--- src/rtl/xbus_ifmap_ctrl.sv ---
// -----------------------------------------------------------------------------
// xbus_ifmap_ctrl
// Sequencer for one ifmap XBus row. A run first optionally loads the PE ID
// scan chain, shifting one ID per cycle with the highest PE index first. It then
// streams a programmed number of tagged ifmap words from an upstream
// valid/ready source onto the XBus enable/ready handshake. The words pass
// through a one-entry output register.
//
// Ports
//   clk, rst          : clock, synchronous active-high reset
//   start             : one-cycle start pulse, only honoured in IDLE
//   cfg_scan          : 1 = run the ID scan before streaming
//   cfg_len           : number of words to stream (captured with start)
//   cfg_ids           : ID table, entry i at [i*ID_LEN +: ID_LEN] (captured)
//   src_valid/ready   : upstream handshake
//   src_tag/src_value : upstream word
//   xbus_enable/ready : bus handshake
//   xbus_tag_value    : {tag, value} presented on the bus
//   xbus_set_id       : ID scan-load strobe
//   xbus_id_scan_in   : ID shifted into the chain this cycle
//   busy              : high outside IDLE
//   done              : one-cycle completion pulse
// -----------------------------------------------------------------------------
module xbus_ifmap_ctrl #(
   parameter int PE_NUMS   = 14,
   parameter int ID_LEN    = 5,
   parameter int VALUE_LEN = 32,
   parameter int LEN_W     = 16
) (
   input  logic                          clk,
   input  logic                          rst,
   input  logic                          start,
   input  logic                          cfg_scan,
   input  logic [LEN_W-1:0]              cfg_len,
   input  logic [PE_NUMS*ID_LEN-1:0]     cfg_ids,
   input  logic                          src_valid,
   output logic                          src_ready,
   input  logic [ID_LEN-1:0]             src_tag,
   input  logic [VALUE_LEN-1:0]          src_value,
   output logic                          xbus_enable,
   input  logic                          xbus_ready,
   output logic [VALUE_LEN+ID_LEN-1:0]   xbus_tag_value,
   output logic                          xbus_set_id,
   output logic [ID_LEN-1:0]             xbus_id_scan_in,
   output logic                          busy,
   output logic                          done
);

   localparam int KW = (PE_NUMS > 1) ? $clog2(PE_NUMS) : 1;
   localparam logic [LEN_W-1:0] LEN_ONE  = {{(LEN_W-1){1'b0}}, 1'b1};
   localparam logic [LEN_W-1:0] LEN_ZERO = '0;
   localparam logic [KW-1:0]    K_LAST   = KW'(PE_NUMS - 1);
   localparam logic [KW-1:0]    K_ONE    = {{(KW-1){1'b0}}, 1'b1};

   typedef enum logic [2:0] {
      S_IDLE   = 3'd0,
      S_SCAN   = 3'd1,
      S_STREAM = 3'd2,
      S_DRAIN  = 3'd3,
      S_DONE   = 3'd4
   } state_t;

   state_t                          r_state;
   state_t                          w_next;

   logic [KW-1:0]                   r_scan_k;
   logic [LEN_W-1:0]                r_len;
   logic [LEN_W-1:0]                r_accept_cnt;
   logic [LEN_W-1:0]                r_send_cnt;
   logic [PE_NUMS*ID_LEN-1:0]       r_ids;
   logic                            r_buf_valid;
   logic [VALUE_LEN+ID_LEN-1:0]     r_buf_data;

   logic                            w_src_ready;
   logic                            w_up_hs;
   logic                            w_bus_hs;
   logic                            w_last_accept;
   logic                            w_last_send;

   // The buffer can take a new word when it is empty or being emptied this
   // cycle, so a simultaneous bus and upstream handshake runs at full rate.
   assign w_src_ready   = (r_state == S_STREAM) && (!r_buf_valid || xbus_ready) &&
                          (r_accept_cnt < r_len);
   assign w_up_hs       = src_valid && w_src_ready;
   assign w_bus_hs      = r_buf_valid && xbus_ready;
   assign w_last_accept = w_up_hs && ((r_accept_cnt + LEN_ONE) == r_len);
   assign w_last_send   = w_bus_hs && ((r_send_cnt + LEN_ONE) == r_len);

   // State register
   always_ff @(posedge clk) begin
      if (rst) begin
         r_state <= S_IDLE;
      end else begin
         r_state <= w_next;
      end
   end

   // Next-state logic
   always_comb begin
      w_next = r_state;
      case (r_state)
         S_IDLE: begin
            if (start) begin
               if (cfg_scan)                w_next = S_SCAN;
               else if (cfg_len == LEN_ZERO) w_next = S_DONE;
               else                         w_next = S_STREAM;
            end
         end
         S_SCAN: begin
            if (r_scan_k == '0) begin
               w_next = (r_len == LEN_ZERO) ? S_DONE : S_STREAM;
            end
         end
         S_STREAM: begin
            if (w_last_accept) w_next = S_DRAIN;
         end
         S_DRAIN: begin
            if (w_last_send) w_next = S_DONE;
         end
         S_DONE:  w_next = S_IDLE;
         default: w_next = S_IDLE;
      endcase
   end

   // Output logic: decoded from state, the captured ID table and the buffer
   always_comb begin
      busy            = (r_state != S_IDLE);
      done            = (r_state == S_DONE);
      xbus_set_id     = (r_state == S_SCAN);
      xbus_id_scan_in = '0;
      if (r_state == S_SCAN) begin
         xbus_id_scan_in = r_ids[r_scan_k*ID_LEN +: ID_LEN];
      end
      src_ready       = w_src_ready;
      xbus_enable     = r_buf_valid;
      xbus_tag_value  = r_buf_data;
   end

   // Configuration capture, scan index, transfer counters and output buffer.
   // Buffer data is also cleared so that every output reads 0 out of reset.
   always_ff @(posedge clk) begin
      if (rst) begin
         r_scan_k     <= '0;
         r_len        <= '0;
         r_ids        <= '0;
         r_accept_cnt <= '0;
         r_send_cnt   <= '0;
         r_buf_valid  <= 1'b0;
         r_buf_data   <= '0;
      end else begin
         if ((r_state == S_IDLE) && start) begin
            r_len        <= cfg_len;
            r_ids        <= cfg_ids;
            r_accept_cnt <= '0;
            r_send_cnt   <= '0;
            r_scan_k     <= K_LAST;
         end
         if ((r_state == S_SCAN) && (r_scan_k != '0)) begin
            r_scan_k <= r_scan_k - K_ONE;
         end
         if (w_up_hs) begin
            r_accept_cnt <= r_accept_cnt + LEN_ONE;
            r_buf_data   <= {src_tag, src_value};
         end
         if (w_bus_hs) begin
            r_send_cnt <= r_send_cnt + LEN_ONE;
         end
         // A reload in the same cycle as a bus handshake keeps the buffer full.
         if (w_up_hs) begin
            r_buf_valid <= 1'b1;
         end else if (w_bus_hs) begin
            r_buf_valid <= 1'b0;
         end
      end
   end

endmodule

--- config.mk ---
export PLATFORM = ihp-sg13g2
export DESIGN_NAME = xbus_ifmap_ctrl
export DESIGN_NICKNAME = d
export VERILOG_FILES = /design/src/rtl/xbus_ifmap_ctrl.sv
export SDC_FILE = /design/constraint.sdc
export NUM_CORES = 1
export LEC_CHECK = 0
export ABC_CLOCK_PERIOD_IN_PS = 1900
export BUFFER_PORTS_ARGS = -buffer_cell sg13g2_buf_2
export CORE_MARGIN = 24
export CORE_UTILIZATION = 50
export CTS_CLUSTER_SIZE = 4
export DETAILED_ROUTE_END_ITERATION = 7
export GPL_ROUTABILITY_DRIVEN = 0
export GPL_TIMING_DRIVEN = 1
export PLACE_DENSITY_LB_ADDON = 0.05
export SYNTH_ARGS = -nofsm -noshare
export SYNTH_HDL_FRONTEND = slang
export SYNTH_SLANG_ARGS = --single-unit
--- constraint.sdc ---
create_clock -name clk -period 1.9 [get_ports clk]
set_input_delay 0.38 -clock clk [delete_from_list [all_inputs] [get_ports clk]]
set_output_delay 0.38 -clock clk [all_outputs]
set_load 0.02 [all_outputs]
==> results.md, run 1 <==
* Status: complete, but fails checks
* Failing checks: max-fanout violations
* Max-fanout violation count at 1
* Nets at ~1700
* CTS sink count at 163
* DR pass1 iterations at 5
* Simple-Gate Fraction of Synth Area at between 20% and 30%
* RSZ-0062 raised after global routing: yes
* Area grow syn2layout at 24.63%
* Ranking of synthesized cells by area: dfrbpq_1 (46%), nand2_1 (11%), a21oi_1 (8.5%), mux4_1 (3.3%), nand3_1 (2.7%)
* Kind of critical path: register to primary output
* Power share of the clock group at about a third
* Critical Path RT at about 1500 ps
* Placed instance area at around 20000 µm²
* GR peak layer: Metal2
* Crit. End Element: primary output
* Sequential share of power at a little under half
* Htree depth at 5
* DRT antenna net count at 0
* Syn_area_per_cell at ~15 µm²
* Metal3 WL post-DR at 16.84 mm
* DR DRC count at 0
* Leakage at around 870 nW
* Dpl cells at ~1500
* Post-synth top area share at roughly 46%
* Clock tree buffer depth at 3
* Post-synthesis mux area share at under 10%
* Port Buffers at roughly 180
* ANT cells at 0
* Worst Reg-to-Reg Cells at 9
* Initial antenna violation count at 0
* Count of final setup violators at 0
* Post-synthesis xor/xnor area fraction at between 2 and 2.5%
* Metal2 usage at approximately a quarter
* Final setup skew at roughly 7 ps
* TritonCTS clock tree: done
* N_taps at 0
* Total Wirelength at 38.94 mm
* Routed wl Metal4 at approximately 1.3 mm
* Vias at 8741
* Vias in the first global route at 9071
* Total negative setup slack at 0 ps
* Internal at roughly 8.8 mW
* First-pass GRT wire length at roughly 60 mm
* Largest family of logic cells by synthesized area: simple AND/OR/NAND/NOR gates
* Core region area at roughly 34000 µm²
* Drt initial violations at between 400 and 500
* Mapped Cells at around 1100
* Largest net degree at the start of global routing at 17
* Slew Viols, Final at 0
* Layout cell share with drive strength beyond 1 at about 18%
* Die Ht at roughly 230 µm
* Initial Utilization at around 50%
* Net switching power at ~2.7 mW
* Sequential-to-total area share from yosys stat at between 40% and 50%
* GR Layer Usage Metal3 at around 15%
* Fmax at around 550 MHz
* Metal4 usage at less than 1%
* Post-route cell area at between 20000 and 25000 µm²
* Minimum clock period after layout at ~1800 ps
* Worst IR Drop VDD at between 10000 and 15000 µV
* Hold depth at 3
* Max-cap violations at 0
* Row count at 48
* Switching share of power at between 20% and 30%
* WHS at around 180 ps
* Compound-Gate Fraction of Synth Area at 12.01%
* Worst Path Arrival at 1440 ps
* CP max FO at 4
* DP HPWL at between 30 and 40 mm
* Worst skew pair latency at 370 ps
* Hold crit path type: input port to register
* Warnings from Yosys at 1
* CTS Hold Bufs at 0
* Netlist Area Pre-Place at about 17000 µm²
* DR WL/cell at 25.22 µm
* Tcrit/Tclk final at roughly 96%
* Share of total power in combinational logic at roughly a fifth
* Synth area leader: dfrbpq_1
* Top-Level Pins at roughly 180
* Non-filler cells, final at roughly 1500
* Vias/cell at roughly 5.7
* Library cells used by synthesis at 36
* Clock root cell: buf_8
* Commonest non-fill, non-tap cell in the layout: nand2_1
* Commonest cells after routing, fill and taps aside: nand2_1 (271), buf_2 (187), a21oi_1 (164)
* Clock-pin slew on the worst setup and hold paths at about 30 ps
* #FFs+latches synth at around 160
* Reg2Reg Setup Slack at roughly 150 ps
* Die span in x at between 200 and 250 µm
* Pwr/cell area at about 530 nW/µm²
* Overall die area at between 50000 and 60000 µm²
* Cts bufs inserted at 49
* Worst-margin pin slew at roughly 330 ps
* Metal2 Wirelength at 20.76 mm
* Slew headroom at a little under 90%
* Critical path launch point type: register
* GRT overflow at 0
* All-Layer GR Usage at about a tenth
* Fin. Hold Viols at 0
flip-flops by register name (all words and copies together) (netlist names):
| register | count |
|---|---|
| r_accept_cnt | 16 |
| r_scan_k | 4 |
| r_state | 3 |
| r_len | 16 |
| r_send_cnt | 16 |
| xbus_enable | 1 |
| r_ids | 70 |
| xbus_tag_value | 37 |
kinds of logic after synthesis:
kind of cell | after synthesis
simple gates | 544
xor+xnor | 26
compound gates | 220
other cells | 1
mux | 34
buf+inv | 138
flops | 163
routing by layer:
| metal | vias up | part of all wire [%] |
|---|---|---|
| Metal1 | 4671 | - |
| Metal2 | 3900 | 53 |
| Metal3 | 170 | 43 |
| Metal4 | 0 | 3.4 |
| Metal5 | - | 0 |
cell usage after synthesis:
cell	instances
or2_1	6
nor4_2	2
buf_8	9
nor3_1	22
buf_4	9
nand2_1	272
xor2_1	11
and3_1	2
o21ai_1	32
xnor2_1	15
buf_2	34
nor2_1	37
tiehi	1
dfrbpq_1	163
buf_16	4
nand4_1	11
nor3_2	1
inv_1	22
and4_1	7
a22oi_1	6
or4_1	16
nor4_1	23
and3_2	2
and2_1	12
buf_1	60
nand2b_1	30
nand3b_1	11
nand3_1	52
nand2_2	1
nor2b_1	29
a21oi_1	164
a21o_1	5
a221oi_1	13
or3_1	8
mux2_1	19
mux4_1	15
layout make-up:
type                    instances  area [µm²]
clock inverters                 3       16.33
flip-flops and latches        163        8007
inverters                      22       119.8
clock buffers                  49        1504
repair buffers                320        2767
tie cells                     163        1183
fillers                      1816       12130
multi-input cells             824        8150
power groups by stage:
stage | registers, mW | clock network [mW] | logic, mW
6_report | 5.46 | 3.65 | 2.43
5_1_grt | 5.49 | 3.85 | 2.67
4_1_cts | 5.45 | 3.70 | 2.39
3_5_place_dp | 5.49 | 0 | 2.36
3_3_place_gp | 5.48 | 0 | 2.34
2_1_floorplan | 5.42 | 0 | 1.65
through the flow:
| stage | total power [mW] | util [%] | setup slack (ps) |
|---|---|---|---|
| 2_1_floorplan | 7.077 | - | 330.2 |
| 3_3_place_gp | 7.821 | 59.07 | 200.4 |
| 3_5_place_dp | 7.844 | 59.07 | 175.3 |
| 4_1_cts | 11.53 | 63.68 | 3.833 |
| 5_1_grt | 12.02 | 64.19 | -27.99 |
| 6_report | 11.53 | 64.19 | 78.50 |
critical path, cell delays in order, from the launching register on:
cell and delay [ps]:
dfrbpq_1 230, nand2b_1 100, a21o_1 130, a221oi_1 140, o21ai_1 100, and2_1 110, nor4_2 130, buf_2 150
timing repair:
action	in CTS	in global routing
resized for setup	10	27
endpoints found under the hold margin	0	0
endpoints found under the setup margin	6	6
cloned	0	0
pin swaps	0	2
setup buffers	1	8
final timing paths:
| check | startpoint | end |
|---|---|---|
| worst max register to register | r_len[13] | r_accept_cnt[15] |
| worst min register to register | r_ids[16] | r_ids[16] |
| worst min-delay path | src_value[28] | xbus_tag_value[28] |
| worst max-delay path | r_len[7] | src_ready |
No activity file was read; power rests on OpenSTA's default activity.
==> run 2: changes to the inputs <==
Settings changed: CTS_BUF_LIST set to sg13g2_buf_16, PLACE_DENSITY_LB_ADDON 0.05 to 0.12.
==> results.md, run 2 (synthesis gave the netlist of run 1 again) <==
* Largest net degree at the start of global routing at 17
* Hold crit path type: input port to register
* Minimum clock period after layout at 1836 ps
* Drt initial violations at around 380
* Dpl cells at approximately 1500
* Worst Setup SP: r_accept_cnt[11]
* Post-route cell area at approximately 22000 µm²
* DP HPWL at roughly 31 mm
* Crit. End Element: primary output
* Pre-CTS setup slack at approximately 170 ps
* N_taps at 0
* Worst Reg-to-Reg Cells at 9
* DR WL/cell at approximately 26 µm
* ANT cells at 0
* Fin. Hold Viols at 0
* Total Wirelength at between 30 and 40 mm
* Commonest cells after routing, fill and taps aside: nand2_1 (272), buf_2 (185), a21oi_1 (164)
* Max-fanout violation count at 1
* Die Ht at roughly 230 µm
* Vias in the first global route at between 8000 and 9000
* DRT antenna net count at 0
* Layout cell share with drive strength beyond 1 at roughly 16%
* Critical path launch point type: register
* Overall die area at 55140 µm²
* TritonCTS clock tree: done
* GRT overflow at 0
* CTS sink count at 163
* Count of final setup violators at 0
* RSZ-0062 raised after global routing: yes
* Failing checks: max-fanout violations
* Final setup skew at approximately 4 ps
* Commonest non-fill, non-tap cell in the layout: nand2_1
* Slew Viols, Final at 0
* Setup WS post-layout at approximately 64 ps
* R2r startpoint: r_accept_cnt[13]
* First-pass GRT wire length at 60.00 mm
* Critical Path RT at around 1500 ps
* Worst Path Arrival at 1460 ps
* Worst IR Drop VDD at between 10000 and 15000 µV
* Kind of critical path: register to primary output
* Core region area at 33880 µm²
* Initial antenna violation count at 0
* Worst skew pair latency at approximately 290 ps
* Clock-pin slew on the worst setup and hold paths at 20 ps
* Slew headroom at 84.91%
* Top reg by flops: r_ids
* Vias/cell at between 5 and 6
* WHS at approximately 270 ps
* Pwr/cell area at roughly 580 nW/µm²
* Area grow syn2layout at 27.39%
* Fmax at approximately 540 MHz
* Largest register FFs at 70
* CP max FO at 8
* Non-filler cells, final at around 1500
* Reg2Reg Setup Slack at approximately 140 ps
* Status: complete, but fails checks
* Row count at 48
* Leakage at between 800 and 900 nW
* Htree depth at 5
* Vias at a little under 9000
* Critical path destination: src_ready
* Hold depth at 3
* Final core occ at 65.61%
* All-Layer GR Usage at about a tenth
* Nets at ~1700
* Worst-margin pin slew at between 300 and 400 ps
* Port Buffers at roughly 180
* Initial Utilization at between 50% and 60%
* DR pass1 iterations at 4
* Top-Level Pins at around 180
* Cts bufs inserted at 49
* Die span in x at about 230 µm
* DR DRC count at 0
* R2R Path End: xbus_tag_value[15]
* Clock root cell: buf_16
* Tcrit/Tclk final at a little over nine tenths
* Max-cap violations at 0
* Placed instance area at ~20000 µm²
* Clock tree buffer depth at 3
-- run 2: cell types whose count changed in the layout (fill, tap and decap cells not counted), sizes merged --
cell,delta
buf,-14
-- run 2: power breakdown --
group | internal (mW) | switching, mW
registers | 5.25 | 0.220
clock network | 3.74 | 1.36
logic | 1.03 | 1.34
-- run 2: repair_timing --
action | CTS | global route
resized for setup | 3 | 9
setup endpoints to repair | 6 | 13
hold buffers | 0 | 0
setup buffers | 0 | 2
pin swaps | 0 | 1
-- run 2: per-layer routing --
metal | global-route usage (%) | wire length [µm] | part of all wire (%) | vias to the layer above
Metal1 | - | - | - | 4626
Metal2 | 24.01 | 21180 | 54 | 3947
Metal3 | 14.66 | 16980 | 43 | 175
Metal4 | 0 | 1158 | 2.9 | 4
Metal5 | 0 | 33 | 0.084 | -
-- run 2: cell type report --
| class | instances | area, µm² |
|---|---|---|
| multi-input cells | 824 | 8109 |
| clock inverters | 3 | 16.33 |
| tie cells | 163 | 1183 |
| flip-flops and latches | 163 | 7989 |
| repair buffers | 306 | 2589 |
| clock buffers | 49 | 2223 |
| inverters | 22 | 119.8 |
| fillers | 1727 | 11650 |
-- run 2: worst min-delay path by stage --
stage                            start            endpoint  slack [ps]
floorplan                    r_ids[15]           r_ids[15]         280
global placement    xbus_tag_value[21]  xbus_tag_value[21]         290
detailed placement  xbus_tag_value[25]  xbus_tag_value[25]         290
CTS                      src_value[28]  xbus_tag_value[28]         220
global route             src_value[28]  xbus_tag_value[28]         230
finish                   src_value[23]  xbus_tag_value[23]         270
-- run 2: worst max-delay path, cell delays in order, from the launching register on --
cell,delay (ps)
dfrbpq_1,240
nor2b_1,120
or2_1,120
a221oi_1,180
o21ai_1,120
and2_1,110
nor4_1,130
buf_2,160
-- run 2: metrics by stage --
step / power, mW / TNS (ps)
after global routing: 13.42 / -58.19
after CTS: 12.95 / 0
final: 12.94 / 0
after floorplan: 7.077 / 0
after global placement: 7.782 / 0
after detailed placement: 7.818 / 0
==> run 3: changes to the inputs <==
Settings changed: ABC_CLOCK_PERIOD_IN_PS 1900 to 1550.
Clock period 1.9 ns to 1.55 ns, I/O delays scaled along.
==> results.md, run 3 (synthesis gave the netlist of run 1 again) <==
* Vias in the first global route at 9566
* Worst IR Drop VDD at ~14000 µV
* Total Wirelength at around 43 mm
* Placed instance area at 20780 µm²
* Cts bufs inserted at between 40 and 50
* Clock tree buffer depth at 3
* Hold crit path type: input port to register
* Metal3 WL post-DR at about 17 mm
* CP Buf/Inv Count at 3
* Worst path most repeated cell: buf_2
* RSZ-0062 raised after global routing: yes
* Htree depth at 5
* Top reg by flops: r_ids
* Worst path max stage delay at 170 ps
* DR DRC count at 0
* Fmax at roughly 580 MHz
* Setup WS post-layout at -175.2 ps
* Top-Level Pins at approximately 180
* DRT antenna net count at 0
* Clock root cell: buf_16
* Internal at ~13 mW
* Critical path launch point type: register
* Die span in x at about 230 µm
* Critical Path RT at 1240 ps
* Pwr/cell area at 686.7 nW/µm²
* Slowest CP cell: dfrbpq_1
* Count of final setup violators at between 50 and 60
* Port Buffers at between 150 and 200
* Worst-margin pin slew at ~270 ps
* Post-route cell area at around 25000 µm²
* Kind of critical path: register to primary output
* Overall die area at about 55000 µm²
* CTS sink count at about 160
* Commonest cells after routing, fill and taps aside: nand2_1 (219), buf_2 (204), buf_1 (170)
* Power share of the clock group at between 30 and 40%
* Max-cap violations at 0
* Pre-CTS setup slack at -47.79 ps
* Vias at about 9400
* ANT cells at 0
* Area grow syn2layout at 41.11%
* Drt initial violations at roughly 650
* First-pass GRT wire length at around 63 mm
* Switching share of power at 23.26%
* Tcrit/Tclk final at 111.3%
* DR WL/cell at 26.41 µm
* TritonCTS clock tree: done
* Routed wl Metal4 at 1.751 mm
* Row count at 48
* Max-fanout violation count at 1
* Crit-path cells: nor2b_2 -> a221oi_1 -> nor4_1 -> buf_2 -> o21ai_1 -> and2_1 -> nor4_2 -> buf_2 -> buf_8
* Largest net degree at the start of global routing at 17
* DR pass1 iterations at 5
* Power Total at 16.91 mW
* Status: complete, but fails checks
* Worst Path Arrival at approximately 1400 ps
* Fin. Hold Viols at 0
* Slew Viols, Final at 0
* Sequential share of power at around two fifths
* GRT overflow at 0
* Top sig layer: Metal4
* Net switching power at 3.932 mW
* Slew headroom at 89.11%
* Nets at 1769
* Top delay family on crit path: simple AND/OR/NAND/NOR gates
* Minimum clock period after layout at 1725 ps
* Leakage at 763.8 nW
* Initial Utilization at 51.50%
* CTS Hold Bufs at 0
* All-Layer GR Usage at roughly a tenth
* Largest register FFs at 70
* Worst skew pair latency at 290 ps
* Final core occ at about 73%
* CP max FO at 2
* Clock-pin slew on the worst setup and hold paths at around 20 ps
* Layout cell share with drive strength beyond 1 at between 20 and 30%
* Final setup skew at ~6.7 ps
* Die Ht at approximately 230 µm
* Core region area at ~34000 µm²
* Failing checks: max-fanout violations, negative setup slack
* N_taps at 0
* WHS at 193.8 ps
* Metal2 Wirelength at between 20 and 25 mm
* Vias/cell at 5.742
* Commonest non-fill, non-tap cell in the layout: nand2_1
* Crit. End Element: primary output
* Initial antenna violation count at 0
* DP HPWL at 32.53 mm
* Share of total power in combinational logic at 23.2%
run 3: worst paths after layout:
| path | start | endpoint | slack [ps] | cells past startpoint |
|---|---|---|---|---|
| setup / recovery | r_len[0] | src_ready | -180 | 9 |
| hold / removal | cfg_ids[62] | r_ids[62] | 190 | 3 |
| setup reg to reg | r_accept_cnt[13] | xbus_tag_value[11] | -110 | 13 |
| hold reg to reg | xbus_tag_value[17] | xbus_tag_value[17] | 290 | 2 |
run 3: routing by layer:
layer	up-vias	global-route usage, %
Metal1	4866	-
Metal2	4304	25.52
Metal3	252	14.67
Metal4	0	0.3258
Metal5	-	0
run 3: timing repair:
action                     CTS  global route
setup buffers               16            25
hold endpoints to repair     0             0
pin swaps                   10            89
setup endpoints to repair   13            64
gates resized for setup     36           170
run 3: layout make-up:
class,instances,area (µm²)
clock buffers,49,2223
clock inverters,3,16.33
fillers,1551,9255
inverters,22,119.8
multi-input cells,824,8673
flip-flops and latches,163,8029
tie cells,163,1183
repair buffers,417,4380
run 3: power groups by stage:
stage               Clock, mW  Sequential (mW)  Combinational (mW)
floorplan                   0             6.65                2.03
global placement            0             6.68                3.14
detailed placement          0             6.70                3.19
CTS                      6.30             6.67                3.36
global route             6.50             6.73                4.22
finish                   6.29             6.69                3.93
run 3: through the flow:
stage | instances | TNS, ps
after floorplan | 1288 | 0
after detailed placement | 1548 | -369.7
final | 1641 | -3412
after CTS | 1616 | -512.4
after global placement | 1548 | -81.99
after global routing | 1641 | -8276
run 3: worst reg2reg max path: cells and delay by family, from the launching register on:
family | cells | stage delay (ps)
AO/OA/AOI/OAI | 3 | 320
flip-flops | 1 | 200
AND/OR/NAND/NOR | 4 | 410
buffers and inverters | 6 | 580
